## src/rtl/proc_run_ctrl_if.sv

```systemverilog
// Harness-side bundle for the processor run controller: run requests and processor status in,
// sequencing controls and run statistics out.
interface proc_run_ctrl_if #(
   parameter int unsigned CNT_W = 32
);
   logic             start;
   logic             halt;
   logic             instr_retired;
   logic             proc_reset_n;
   logic             proc_clk_en;
   logic             running;
   logic             done;
   logic             timeout;
   logic [CNT_W-1:0] cycle_count;
   logic [CNT_W-1:0] retired_count;

   modport master (
      output start, halt, instr_retired,
      input  proc_reset_n, proc_clk_en, running, done, timeout, cycle_count, retired_count
   );

   modport slave (
      input  start, halt, instr_retired,
      output proc_reset_n, proc_clk_en, running, done, timeout, cycle_count, retired_count
   );
endinterface

```

## src/rtl/proc_run_ctrl.sv

```systemverilog
// Run controller for the pipeline processor: sequences its reset, gates its clock, drains after
// halt, and reports completion or watchdog timeout with cycle and retired-instruction counts.
module proc_run_ctrl #(
   parameter int unsigned RST_CYCLES   = 4,
   parameter int unsigned DRAIN_CYCLES = 4,
   parameter int unsigned MAX_CYCLES   = 100000,
   parameter int unsigned CNT_W        = 32
) (
   input logic               clk,
   input logic               reset,
   proc_run_ctrl_if.slave    bus
);

   localparam int unsigned RstW = (RST_CYCLES > 1) ? $clog2(RST_CYCLES) : 1;
   localparam int unsigned DrnW = (DRAIN_CYCLES > 1) ? $clog2(DRAIN_CYCLES) : 1;
   localparam logic [RstW-1:0]  RstLast = RstW'(RST_CYCLES - 1);
   localparam logic [DrnW-1:0]  DrnLast = DrnW'((DRAIN_CYCLES == 0) ? 0 : DRAIN_CYCLES - 1);
   localparam logic [CNT_W-1:0] WdLast  = CNT_W'(MAX_CYCLES - 1);

   typedef enum logic [2:0] {StIdle, StReset, StRun, StDrain, StDone} state_e;

   state_e           state_q;
   logic [RstW-1:0]  rst_cnt_q;
   logic [DrnW-1:0]  drn_cnt_q;
   logic             proc_reset_n_q;
   logic             proc_clk_en_q;
   logic             running_q;
   logic             done_q;
   logic             timeout_q;
   logic [CNT_W-1:0] cycle_q;
   logic [CNT_W-1:0] retired_q;

   function automatic logic [CNT_W-1:0] sat_inc(input logic [CNT_W-1:0] v);
      return (&v) ? v : v + 1'b1;
   endfunction

   always_ff @(posedge clk or negedge reset) begin
      if (!reset) begin
         state_q        <= StIdle;
         rst_cnt_q      <= '0;
         drn_cnt_q      <= '0;
         proc_reset_n_q <= 1'b0;
         proc_clk_en_q  <= 1'b0;
         running_q      <= 1'b0;
         done_q         <= 1'b0;
         timeout_q      <= 1'b0;
         cycle_q        <= '0;
         retired_q      <= '0;
      end else begin
         unique case (state_q)
            StIdle, StDone: begin
               if (bus.start) begin
                  state_q        <= StReset;
                  rst_cnt_q      <= '0;
                  proc_reset_n_q <= 1'b0;
                  proc_clk_en_q  <= 1'b1;
                  done_q         <= 1'b0;
                  timeout_q      <= 1'b0;
                  cycle_q        <= '0;
                  retired_q      <= '0;
               end
            end
            StReset: begin
               if (rst_cnt_q == RstLast) begin
                  state_q        <= StRun;
                  proc_reset_n_q <= 1'b1;
                  running_q      <= 1'b1;
               end else begin
                  rst_cnt_q <= rst_cnt_q + 1'b1;
               end
            end
            StRun: begin
               cycle_q <= sat_inc(cycle_q);
               if (bus.instr_retired) retired_q <= sat_inc(retired_q);
               // Halt has priority over the watchdog when both hit on the same edge.
               if (bus.halt) begin
                  if (DRAIN_CYCLES == 0) begin
                     state_q       <= StDone;
                     running_q     <= 1'b0;
                     proc_clk_en_q <= 1'b0;
                     done_q        <= 1'b1;
                  end else begin
                     state_q   <= StDrain;
                     drn_cnt_q <= '0;
                  end
               end else if (cycle_q == WdLast) begin
                  state_q       <= StDone;
                  running_q     <= 1'b0;
                  proc_clk_en_q <= 1'b0;
                  done_q        <= 1'b1;
                  timeout_q     <= 1'b1;
               end
            end
            StDrain: begin
               cycle_q <= sat_inc(cycle_q);
               if (bus.instr_retired) retired_q <= sat_inc(retired_q);
               if (drn_cnt_q == DrnLast) begin
                  state_q       <= StDone;
                  running_q     <= 1'b0;
                  proc_clk_en_q <= 1'b0;
                  done_q        <= 1'b1;
               end else begin
                  drn_cnt_q <= drn_cnt_q + 1'b1;
               end
            end
            default: state_q <= StIdle;
         endcase
      end
   end

   assign bus.proc_reset_n  = proc_reset_n_q;
   assign bus.proc_clk_en   = proc_clk_en_q;
   assign bus.running       = running_q;
   assign bus.done          = done_q;
   assign bus.timeout       = timeout_q;
   assign bus.cycle_count   = cycle_q;
   assign bus.retired_count = retired_q;

endmodule

```

## src/flat_wrapper.sv

```systemverilog
// flat-port wrapper written by rule: the top's interface ports become plain ports
module proc_run_ctrl_flat 
#(
   parameter int unsigned RST_CYCLES   = 4,
   parameter int unsigned DRAIN_CYCLES = 4,
   parameter int unsigned MAX_CYCLES   = 100000,
   parameter int unsigned CNT_W        = 32
)
  (clk, reset, bus_start, bus_halt, bus_instr_retired, bus_proc_reset_n, bus_proc_clk_en, bus_running, bus_done, bus_timeout, bus_cycle_count, bus_retired_count);
  proc_run_ctrl_if #(.CNT_W(CNT_W)) bus_i ();
  input logic clk;
  input logic reset;
  input wire logic [$bits(bus_i.start)-1:0] bus_start;
  input wire logic [$bits(bus_i.halt)-1:0] bus_halt;
  input wire logic [$bits(bus_i.instr_retired)-1:0] bus_instr_retired;
  output wire logic [$bits(bus_i.proc_reset_n)-1:0] bus_proc_reset_n;
  output wire logic [$bits(bus_i.proc_clk_en)-1:0] bus_proc_clk_en;
  output wire logic [$bits(bus_i.running)-1:0] bus_running;
  output wire logic [$bits(bus_i.done)-1:0] bus_done;
  output wire logic [$bits(bus_i.timeout)-1:0] bus_timeout;
  output wire logic [$bits(bus_i.cycle_count)-1:0] bus_cycle_count;
  output wire logic [$bits(bus_i.retired_count)-1:0] bus_retired_count;
  assign bus_i.start = bus_start;
  assign bus_i.halt = bus_halt;
  assign bus_i.instr_retired = bus_instr_retired;
  assign bus_proc_reset_n = bus_i.proc_reset_n;
  assign bus_proc_clk_en = bus_i.proc_clk_en;
  assign bus_running = bus_i.running;
  assign bus_done = bus_i.done;
  assign bus_timeout = bus_i.timeout;
  assign bus_cycle_count = bus_i.cycle_count;
  assign bus_retired_count = bus_i.retired_count;
  proc_run_ctrl #(.RST_CYCLES(RST_CYCLES), .DRAIN_CYCLES(DRAIN_CYCLES), .MAX_CYCLES(MAX_CYCLES), .CNT_W(CNT_W)) u_core (.clk(clk), .reset(reset), .bus(bus_i));
endmodule
```

## config.mk

```make
export PLATFORM = asap7
export DESIGN_NAME = proc_run_ctrl_flat
export DESIGN_NICKNAME = d
export VERILOG_FILES = /design/src/rtl/proc_run_ctrl_if.sv /design/src/rtl/proc_run_ctrl.sv /design/src/flat_wrapper.sv
export SDC_FILE = /design/constraint.sdc
export NUM_CORES = 1
export LEC_CHECK = 0
export BUFFER_PORTS_ARGS = -buffer_cell BUFx3_ASAP7_75t_R
export CORE_UTILIZATION = 64
export CORNER = WC
export CTS_BUF_LIST = BUFx4_ASAP7_75t_R BUFx8_ASAP7_75t_R
export CTS_CLUSTER_SIZE = 24
export DETAILED_ROUTE_END_ITERATION = 12
export PLACE_DENSITY_LB_ADDON = 0.05
export SETUP_SLACK_MARGIN = 30.0
export SYNTH_ARGS = -nofsm -noshare
export SYNTH_HDL_FRONTEND = slang
export SYNTH_SLANG_ARGS = --single-unit
```

## constraint.sdc

```tcl
# times in ps, capacitances in fF
create_clock -name clk -period 980 [get_ports clk]
set_clock_uncertainty 5 [all_clocks]
set_input_delay 196 -clock clk [delete_from_list [all_inputs] [get_ports clk]]
set_output_delay 196 -clock clk [all_outputs]
set_load 10 [all_outputs]
```

=== Yosys cells after proc, flatten, opt, wreduce, memory -nomap -nowiden ===
Cells that the tools add are included.

* Add/sub/neg operators: 4
* Equality and inequality tests: 19
* Mux-type cells: 32
* Reduce and logical (&&, ||, !) cells: 20

{| class="wikitable"
|+ Operators by type and width
! cell !! number
|-
| $mux 32 || 4
|-
| $pmux 32 s2 || 2
|-
| $add 32x1->32 const B || 2
|-
| $reduce_and 32->1 || 2
|-
| $eq 32x17->1 const B || 1
|-
| $mux 3 || 5
|-
| $ne 2x2->1 const B || 7
|-
| $pmux 3 s4 || 1
|-
| $reduce_and 3->1 || 4
|-
| $reduce_and 4->1 || 3
|-
| $reduce_and 5->1 || 2
|-
| $mux 1 || 9
|-
| $pmux 1 s3 || 3
|-
| $mux 2 || 4
|-
| $ne 2x1->1 const B || 4
|-
| $pmux 2 s2 || 2
|-
| $reduce_bool 2->1 || 4
|-
| $eq 3x2->1 const B || 2
|-
| $reduce_bool 3->1 || 2
|-
| $add 2x1->2 const B || 2
|-
| $eq 2x2->1 const B || 2
|-
| $pmux 1 s2 || 2
|-
| $reduce_or 2->1 || 2
|-
| $eq 3x1->1 const B || 1
|-
| other kinds (3) || 3
|}

* Bits in registers: 76
* Input bits: 5
* Output and inout port bits: 69
* Word-level logic and storage cells: 85

=== Depth between registers and ports, before layout ===
Gate-level depths: netlist (run 1).

* Depth in word-level cells: 4
* Depth in mapped cells: 8
* Gate-level depth less buffers: 6

=== Worst setup path after synthesis (run 1) ===
No wires, ideal clock.

* Path type: register to register
* From: reg u_core.retired_q[17], in the netlist u_core.bus.retired_count[17]
* To: reg u_core.retired_q[5], in the netlist u_core.bus.retired_count[5]
* Setup time: 34.6 ps
* Arrival time: 523.1 ps
* Required time: 940.4 ps
* Slack: 417.3 ps
* Cell stages (with the launch flop): 9
* Buffers on the path: 2
* Period minus slack after synthesis: 562.7 ps
* Path through: DFFASRHQNx1 -> BUFx6f -> OR4x1 -> OR5x1 -> OR4x2 -> AOI21x1 -> BUFx3 -> AO21x1 -> OA21x2

* Word-level cells in the longest chain between the ends: 3

{| class="wikitable"
|+ RTL lines
! what !! line !! source
|-
| from (decl) || proc_run_ctrl.sv:31 || <nowiki>logic [CNT_W-1:0] retired_q;</nowiki>
|-
| from (signal assigned) || proc_run_ctrl.sv:74 || <nowiki>if (bus.instr_retired) retired_q <= sat_inc(retired_q);</nowiki>
|-
| from (signal assigned) || proc_run_ctrl.sv:96 || <nowiki>if (bus.instr_retired) retired_q <= sat_inc(retired_q);</nowiki>
|-
| $reduce_and 32->1 || proc_run_ctrl.sv:34 || <nowiki>return (&v) ? v : v + 1'b1;</nowiki>
|-
| $ne 2x2->1 (no line) || -- ||
|-
| $reduce_and 4->1 (no line) || -- ||
|}

Every way passes these cells.
A chain may end at the register's enable or synchronous reset.

=== Worst setup path in the final report (run 1) ===
* From: reg u_core.retired_q[17], in the netlist u_core.bus.retired_count[17]
* To: reg u_core.retired_q[28], in the netlist u_core.bus.retired_count[28]

* Word-level cells in the longest chain between the ends: 4
* Elaborated cells between the ends (all ways): 7
* Those cells by class: add/sub: 1; eq/ne: 1; mux: 3; reduce/logical: 2

{| class="wikitable"
|+ RTL lines
! what !! line !! source
|-
| $add 32x1->32 || proc_run_ctrl.sv:34 ||
|-
| $mux 32 || proc_run_ctrl.sv:34 ||
|-
| $mux 32 || proc_run_ctrl.sv:74, proc_run_ctrl.sv:96 ||
|-
| $pmux 32 s2 || proc_run_ctrl.sv:50 || <nowiki>unique case (state_q)</nowiki>
|}

Several ways; a longest one is shown, not always the timed one. The select of a mux whose other input is x is not followed.

==> results.py, run 1 <==
metrics = {
    "outcome": {
        "status": "complete, no violations",
    },
    "setup_path": {
        "rr_worst_depth": 6,
        "cp.required_ps": 1039,
        "endpoint_kind": "register",
        "crit_type": "reg2reg",
        "crit_arrival_ps": 687,
        "cp-start-kind": "register",
        "critical_path.max_fanout": 16,
    },
    "global_route": {
        "grt_max_degree": 51,
        "grt_pass1_wl_mm": 2.34,
        "gr-total-overflow": 0,
        "grtUsageTotal": 0.119,
        "grt_pass1_vias": 4948,
    },
    "final_layout": {
        "nets": 646,
        "finish.instance_area_um2": 78.4,
        "drive_gt1_frac": 0.251,
        "n_antenna_cell": 0,
        "syn2layout_area_growth_pct": 17.3,
    },
    "logic_synthesis": {
        "netlist_area_um2": 66.8,
        "synth_cell_types": 33,
        "async_reset_ff_frac": 1.00,
        "synth.area.top_cells": "DFFASRHQNx1 43%, AO21x1 6.4%, INVx1 5.5%",
        "synthCells": 506,
        "synth_ff_type": "DFFASRHQNx1",
        "avgSynthCellArea_um2": 0.132,
        "ys_warn_count": 1,
        "yosysTopAreaCell": "DFFASRHQNx1",
        "netlist.area_leader.share": 0.431,
        "yosysSeqAreaShare": 0.431,
        "ys_ff_latch": 76,
    },
    "clocking": {
        "clock_latency_ps": 93,
        "root_buffer": "BUFx4",
        "cts.hold.buffers_added": 0,
        "cts_buffers": 9,
        "clockBufferDepth": 2,
        "clkSinkCount": 76,
        "cts_resized": 0,
        "cts.htree.levels": 3,
        "postCtsSetupBuffers": 0,
        "clk_pin_slew_ps": 36,
        "cts_tree": "done",
    },
    "sta": {
        "grt_setup_unrepaired": "false",
        "holdWs_ps": 79.5,
        "worstMarginPinSlew_ps": 263,
        "setup_viol": 0,
        "slew_viol_final": 0,
        "slew_headroom": 0.179,
        "finalCriticalPeriod_ps": 628,
        "fin_crit_sh": 0.641,
        "hold_violations": 0,
        "fmax_mhz": 1590,
        "final.setup.tns_ps": 0,
    },
    "routing": {
        "wl_per_cell_um": 1.98,
        "dr_wl_m3_um": 777,
        "firstDrtPassIters": 4,
        "ant_nets": 0,
        "drc": 0,
        "totalWireLength_mm": 1.43,
        "viasPerCell": 7.53,
        "m2_length_um": 438,
        "dr_wl_m4_um": 162,
        "via_count": 5421,
        "drtIter0Drc": 104,
    },
    "placement": {
        "post_dp_cell_area_um2": 76.7,
        "port_buffers": 73,
        "place_congestion": 0.541,
        "dp_hpwl_mm": 1.06,
    },
    "floorplanning": {
        "fp.dieW_um": 12.2,
        "dieHeight_um": 12.2,
        "dieArea_um2": 149,
        "num_rows": 37,
        "core_um2": 101,
        "io_pins": 74,
        "start_util": 0.659,
    },
    "power": {
        "power_density_nw_per_um2": 3140,
        "leakage_uw": 0.894,
        "vdd_drop_max_uv": 1730,
    },
    "flow_run": {
        "max_cap_violations": 0,
    },
    "hold_path": {
        "hold_class": "reg2reg",
        "hold_path_depth": 1,
    },
}
## final timing paths
check                                             start                      endpoint  slack [ps]
hold / removal                       u_core.bus.running            u_core.bus.running          79
hold reg to reg                      u_core.bus.running            u_core.bus.running          79
setup / recovery           u_core.bus.retired_count[17]  u_core.bus.retired_count[28]         352
min in group asynchronous                         reset     u_core.bus.cycle_count[9]         133
setup reg to reg           u_core.bus.retired_count[17]  u_core.bus.retired_count[28]         352
max in group asynchronous                         reset     u_core.bus.cycle_count[3]         642
## power breakdown
part	internal (uW)	total [uW]	switching, uW
Sequential	61.6	75.2	13.4
Clock	22.0	46.5	24.5
Combinational	45.3	124	78.4
Total	129	246	116
## layout by cell type, fill, tap and decap left out
cell         count
BUFx3           73
OR3x1           31
BUFx4            9
OR4x1           36
OA22x2           2
OR4x2            1
BUFx8            3
AND3x1          20
AND4x1           9
INVx1           84
AO22x1           2
NOR2x1          27
AND2x4           1
INVx4            1
OA21x2          28
NAND2x2          1
OA211x2         15
OA31x2           1
OR2x2           10
OR5x1           10
NAND2x1          9
AOI211x1         1
AO221x1          3
OAI21x1         27
AO32x1           3
AO21x1          49
TIEHIx1         76
BUFx2            1
NOR3x1           3
AOI21x1         10
DFFASRHQNx1     76
AND5x1           5
AO21x2           1
AND2x2          12
OAI22x1          3
INVx2            3
## cells by family (layout without fill, tap and decap cells)
kind of cell	after synthesis	after routing	synth area share
and+or+nand+nor	175	175	0.251
DFF	76	76	0.431
other	1	76	0.000655
AOI/OAI and AO/OA	145	145	0.232
buffers and inverters	109	174	0.0853
## flip-flops by register name, indices dropped and copies added (netlist names)
| signal | count |
|---|---|
| u_core.state_q | 3 |
| u_core.bus.timeout | 1 |
| u_core.drn_cnt_q | 2 |
| u_core.bus.done | 1 |
| u_core.bus.cycle_count | 32 |
| u_core.bus.running | 1 |
| u_core.bus.proc_reset_n | 1 |
| u_core.bus.retired_count | 32 |
| u_core.rst_cnt_q | 2 |
| u_core.bus.proc_clk_en | 1 |
## synthesized netlist by cell type (4+ instances only)
cell type and number:
AND2x2 12, AND3x1 20, AND4x1 9, AND5x1 5, AO21x1 49, AOI21x1 10, BUFx2 19, BUFx3 4
DFFASRHQNx1 76, INVx1 84, NAND2x1 9, NOR2x1 27, OA211x2 15, OA21x2 28, OAI21x1 27, OR2x2 10
OR3x1 31, OR4x1 36, OR5x1 10
## critical path, cell delays in order, from the launching register on
cell and delay, ps:
DFFASRHQNx1 135, OR4x1 84, OR5x1 95, OR4x2 94
AOI21x1 94, AO21x1 57, OA21x2 34
## per-stage QoR
step	setup slack (ps)	utilization	total power, uW	std cells
global route	339	0.773	254	720
floorplan	417	-	183	581
finish	352	0.773	246	720
detailed placement	364	0.756	200	704
global placement	373	0.756	198	704
CTS	358	0.773	245	720
## metal layers
| layer | up-vias | GRT usage | share of wire |
|---|---|---|---|
| M1 | 1977 | - | - |
| M2 | 2929 | 0.244 | 0.31 |
| M3 | 450 | 0.265 | 0.54 |
| M4 | 65 | 0.0307 | 0.11 |
| M5 | 0 | 0.0381 | 0.035 |
| M6 | 0 | 0 | 0 |
| M7 | - | 0 | 0 |
## layout make-up
type                            count  area, um2
Multi-Input combinational cell    320       32.3
Sequential cell                    76       28.8
Inverter                           84       3.67
Clock buffer                       12       1.44
Tap cell                           74       2.16
Tie cell                           76       3.32
Fill cell                         528       23.0
Clock inverter                      4      0.262
Timing Repair Buffer               74       6.46
Power figures use the tool's default switching activity.
==> run 2: changes to the inputs <==
Settings changed: CORE_UTILIZATION 64 to 54.
Clock period 980 ps to 570 ps, I/O delays scaled along.
==> run 2 against run 1 <==
Against the previous run:
- worst setup slack worse by 310 ps
- clock-buffer cell count is 3 lower
- non-clock buffer count is 57 higher
- global-route usage is 1.0 points lower
- combinational power is 89% higher
- sequential share of layout area is 1.9 points lower
- maximum frequency is 18% higher
- first-iteration DRC count is 16% higher
- hold slack worse by 39 ps
- critical path type unchanged
==> results.py, run 2 (synthesis results as in run 1) <==
metrics = {
    "setup_path": {
        "cp.required_ps": 654,
        "crit_arrival_ps": 616,
        "cp-start-kind": "register",
        "critical_path.cell_chain": "OR3x1, OR5x1, OR2x2, OR4x2, OA211x2, AO21x1",
        "critical_path.max_fanout": 8,
        "crit_type": "reg2reg",
        "crit_path_top_delay_cell": "DFFASRHQNx1",
        "endpoint_kind": "register",
        "rr_worst_depth": 6,
        "cpPeakStageDelay_ps": 107,
    },
    "hold_path": {
        "hold_class": "in2async",
    },
    "sta": {
        "slew_headroom": 0.373,
        "setup_viol": 0,
        "fin_ws_ps": 38.1,
        "worstMarginPinSlew_ps": 201,
        "slew_viol_final": 0,
        "grt_setup_unrepaired": "true",
        "fmax_mhz": 1880,
        "finalCriticalPeriod_ps": 532,
        "final.setup.tns_ps": 0,
        "hold_violations": 0,
        "holdWs_ps": 40.7,
        "fin_crit_sh": 0.933,
    },
    "power": {
        "power_density_nw_per_um2": 5160,
        "leakage_uw": 0.976,
        "vdd_drop_max_uv": 4330,
    },
    "global_route": {
        "grtUsageTotal": 0.109,
        "grt_pass1_wl_mm": 2.49,
        "grt_pass1_vias": 5158,
        "gr-total-overflow": 0,
        "grt_max_degree": 43,
    },
    "clocking": {
        "clkSinkCount": 76,
        "cts.htree.levels": 3,
        "root_buffer": "BUFx4",
        "clk_pin_slew_ps": 39,
        "cts_tree": "done",
        "clock_latency_ps": 95,
        "cts_buffers": 9,
        "clockBufferDepth": 2,
    },
    "final_layout": {
        "utilization": 0.691,
        "nets": 703,
        "final_cell_mix": "84 x INVx1, 76 x DFFASRHQNx1, 76 x TIEHIx1",
        "fin_cells": 783,
        "final_common_cell": "INVx1",
        "drive_gt1_frac": 0.314,
        "n_antenna_cell": 0,
        "syn2layout_area_growth_pct": 23.7,
    },
    "placement": {
        "place_congestion": 0.557,
        "dp_hpwl_mm": 1.15,
        "placed_cells": 759,
        "dp_slack_ps": 23.9,
        "port_buffers": 73,
    },
    "routing": {
        "drc": 0,
        "via_count": 5730,
        "totalWireLength_mm": 1.54,
        "drtIter0Drc": 121,
        "wl_per_cell_um": 1.97,
        "viasPerCell": 7.32,
        "firstDrtPassIters": 4,
        "ant_nets": 0,
    },
    "flow_run": {
        "max_cap_violations": 0,
    },
    "floorplanning": {
        "num_rows": 40,
        "dieArea_um2": 172,
        "dieHeight_um": 13.1,
        "core_um2": 120,
        "fp.dieW_um": 13.1,
        "start_util": 0.559,
        "io_pins": 74,
    },
    "outcome": {
        "status": "complete, no violations",
    },
}
-- run 2: cell types whose count changed in the layout (fill, tap and decap cells not counted), sizes merged --
cell / previous run / this run
BUF: 86 / 140
INV: 88 / 91
-- run 2: path summary, 6_finish.rpt --
kind | slack, ps | from | endpoint
max | 38 | u_core.bus.cycle_count[1] | u_core.bus.cycle_count[18]
min | 41 | reset | u_core.bus.cycle_count[30]
max reg2reg | 38 | u_core.bus.cycle_count[1] | u_core.bus.cycle_count[18]
min reg2reg | 81 | u_core.rst_cnt_q[1] | u_core.rst_cnt_q[1]
max in group asynchronous | 378 | reset | u_core.bus.retired_count[24]
min in group clk | 55 | bus_halt | u_core.drn_cnt_q[0]
-- run 2: stage by stage --
stage	total power, uW	instance area, um2
after CTS	423	82.1
final	426	82.7
after detailed placement	353	80.6
after global routing	442	82.7
after floorplan	315	70.2
after global placement	351	80.6
-- run 2: worst max-delay path, delay by kind of cell (launching register included) --
family	cells	cell delay, ps
AO/OA/AOI/OAI	2	94
flip-flops	1	106
AND/OR/NAND/NOR	4	318
-- run 2: where the power goes --
| part | leakage (uW) | internal [uW] | total, uW | switching [uW] |
|---|---|---|---|---|
| sequential | 0.147 | 106 | 122 | 16.1 |
| clock | 0.0223 | 26.0 | 70.7 | 44.7 |
| combinational | 0.807 | 87.7 | 234 | 145 |
-- run 2: area by class of cell --
type	count	area [um2]
inverters	84	3.67
repair buffers	131	10.8
well taps	80	2.33
multi-input cells	320	32.3
tie cells	76	3.32
fillers	691	36.9
clock buffers	9	0.919
clock inverters	7	0.510
flip-flops and latches	76	28.8
-- run 2: routing by layer --
| metal | wire, um | GRT usage |
|---|---|---|
| M2 | 590 | 0.279 |
| M3 | 729 | 0.198 |
| M4 | 178 | 0.0249 |
| M5 | 46 | 0.0361 |
| M6 | 0 | 0 |
| M7 | 0 | 0 |
-- run 2: what timing repair did --
| item | 4_1_cts | 5_1_grt |
|---|---|---|
| gates cloned | 0 | 0 |
| setup endpoints to repair | 9 | 13 |
| resized for setup | 2 | 0 |
| pin swaps | 0 | 2 |
| endpoints found under the hold margin | 0 | 0 |
| setup buffers | 0 | 8 |
| hold buffers | 0 | 0 |
==> run 3: changes to the inputs <==
Settings changed: PLACE_DENSITY set to 0.8, PLACE_DENSITY_LB_ADDON 0.05 to unset.
==> run 3 against run 2 <==
Against the previous run:
- power up 1.0%
- via count down 1.1%
- combinational power up 2%
- sequential power about the same
- largest power group unchanged
- flip-flop and latch count unchanged
- critical path depth unchanged
- final area up 0.42%
- critical endpoint is now u_core.bus.retired_count[30]
- highest routed layer unchanged
==> results.py, run 3 (synthesis results as in run 1) <==
metrics = {
    "clocking": {
        "clk_pin_slew_ps": 36,
        "cts_buffers": 9,
        "cts.htree.levels": 3,
        "clkSinkCount": 76,
        "clockBufferDepth": 2,
        "root_buffer": "BUFx4",
        "cts.hold.buffers_added": 0,
        "clock_latency_ps": 92,
        "cts_tree": "done",
    },
    "setup_path": {
        "cp-start-kind": "register",
        "crit_type": "reg2reg",
        "cpPeakStageDelay_ps": 105,
        "crit_arrival_ps": 589,
        "critical_path.max_fanout": 11,
        "endpoint_kind": "register",
        "cp.required_ps": 626,
        "crit_path_top_delay_cell": "DFFASRHQNx1",
        "critical_path_buf_inv_count": 0,
        "critical_path.cell_chain": "OR4x1, OR5x1, OR4x2, AO21x2, OA21x2, AOI21x1",
        "cp_top_family": "simple AND/OR/NAND/NOR gates",
    },
    "sta": {
        "worstMarginPinSlew_ps": 246,
        "slew_headroom": 0.230,
        "fin_ws_ps": 37.4,
        "fin_crit_sh": 0.934,
        "fmax_mhz": 1880,
        "grt_setup_unrepaired": "true",
        "slew_viol_final": 0,
        "finalCriticalPeriod_ps": 533,
        "setup_viol": 0,
        "final.setup.tns_ps": 0,
        "hold_violations": 0,
    },
    "final_layout": {
        "nets": 706,
        "final_cell_mix": "84 x INVx1, 76 x DFFASRHQNx1, 76 x TIEHIx1",
        "finish.instance_area_um2": 83.0,
        "n_antenna_cell": 0,
        "syn2layout_area_growth_pct": 24.3,
        "final_common_cell": "INVx1",
        "drive_gt1_frac": 0.317,
    },
    "routing": {
        "drc": 0,
        "wl_per_cell_um": 1.93,
        "viasPerCell": 7.21,
        "via_count": 5665,
        "totalWireLength_mm": 1.52,
        "firstDrtPassIters": 4,
        "drtIter0Drc": 150,
        "ant_nets": 0,
    },
    "power": {
        "power_frac_comb": 0.554,
        "p_sw_uw": 203,
        "leakage_uw": 0.984,
        "vdd_drop_max_uv": 4140,
        "seqPwrFrac": 0.276,
        "power_uw": 431,
        "p_int_uw": 227,
        "power_density_nw_per_um2": 5190,
        "swShare": 0.470,
        "pwr-share-clk": 0.169,
    },
    "global_route": {
        "grt_pass1_wl_mm": 2.45,
        "gr-total-overflow": 0,
        "grtUsageTotal": 0.106,
        "grt_max_degree": 46,
        "grt_pass1_vias": 5031,
    },
    "placement": {
        "dp_slack_ps": 10.0,
        "post_dp_cell_area_um2": 80.7,
        "dp_hpwl_mm": 1.15,
        "place_congestion": 0.562,
        "port_buffers": 73,
    },
    "floorplanning": {
        "dieArea_um2": 172,
        "num_rows": 40,
        "fp.dieW_um": 13.1,
        "core_um2": 120,
        "start_util": 0.559,
        "dieHeight_um": 13.1,
        "io_pins": 74,
    },
    "hold_path": {
        "hold_class": "in2async",
    },
    "flow_run": {
        "max_cap_violations": 0,
    },
    "outcome": {
        "status": "complete, no violations",
    },
}
[run 3: through the flow]
step                      cells   util  hold WS, ps
after floorplan             581      -         76.1
after global placement      760  0.675         79.7
after detailed placement    760  0.675         80.9
after CTS                   776  0.688         49.8
after global routing        786  0.694         45.0
final                       786  0.694         46.2
[run 3: repair_timing]
action / CTS / global route
gates resized for setup: 2 / 3
pin swaps: 0 / 3
setup buffers: 0 / 10
endpoints found under the hold margin: 0 / 0
endpoints found under the setup margin: 10 / 21
cloned: 0 / 0
[run 3: final timing paths]
check                                        startpoint                      endpoint  cells past startpoint  slack, ps
min reg2reg                          u_core.bus.timeout            u_core.bus.timeout                      1         80
min in group clk                               bus_halt           u_core.drn_cnt_q[1]                      3         55
max in group asynchronous                         reset  u_core.bus.retired_count[20]                      2        362
min                                               reset    u_core.bus.cycle_count[29]                      1         46
max reg2reg                u_core.bus.retired_count[27]  u_core.bus.retired_count[30]                      6         37
max                        u_core.bus.retired_count[27]  u_core.bus.retired_count[30]                      6         37
[run 3: cell type report]
| cell class | count | area [um2] |
|---|---|---|
| Sequential cell | 76 | 28.8 |
| Clock buffer | 11 | 1.20 |
| Fill cell | 640 | 36.5 |
| Multi-Input combinational cell | 320 | 32.3 |
| Tap cell | 80 | 2.33 |
| Tie cell | 76 | 3.32 |
| Clock inverter | 5 | 0.321 |
| Inverter | 84 | 3.67 |
| Timing Repair Buffer | 134 | 11.1 |
[run 3: power by group through the flow]
stage / Sequential (uW) / Clock, uW / Combinational [uW]
6_report: 119 / 73.0 / 239
5_1_grt: 120 / 77.3 / 249
4_1_cts: 119 / 73.7 / 233
3_5_place_dp: 122 / 0 / 232
3_3_place_gp: 121 / 0 / 230
2_1_floorplan: 123 / 0 / 192
[run 3: metal layers]
layer	GRT usage	routed length (um)	up-vias
M5	0.0329	43	0
M1	-	-	2097
M2	0.261	537	3053
M4	0.0240	192	55
M7	0	0	-
M3	0.202	741	460
M6	0	0	0
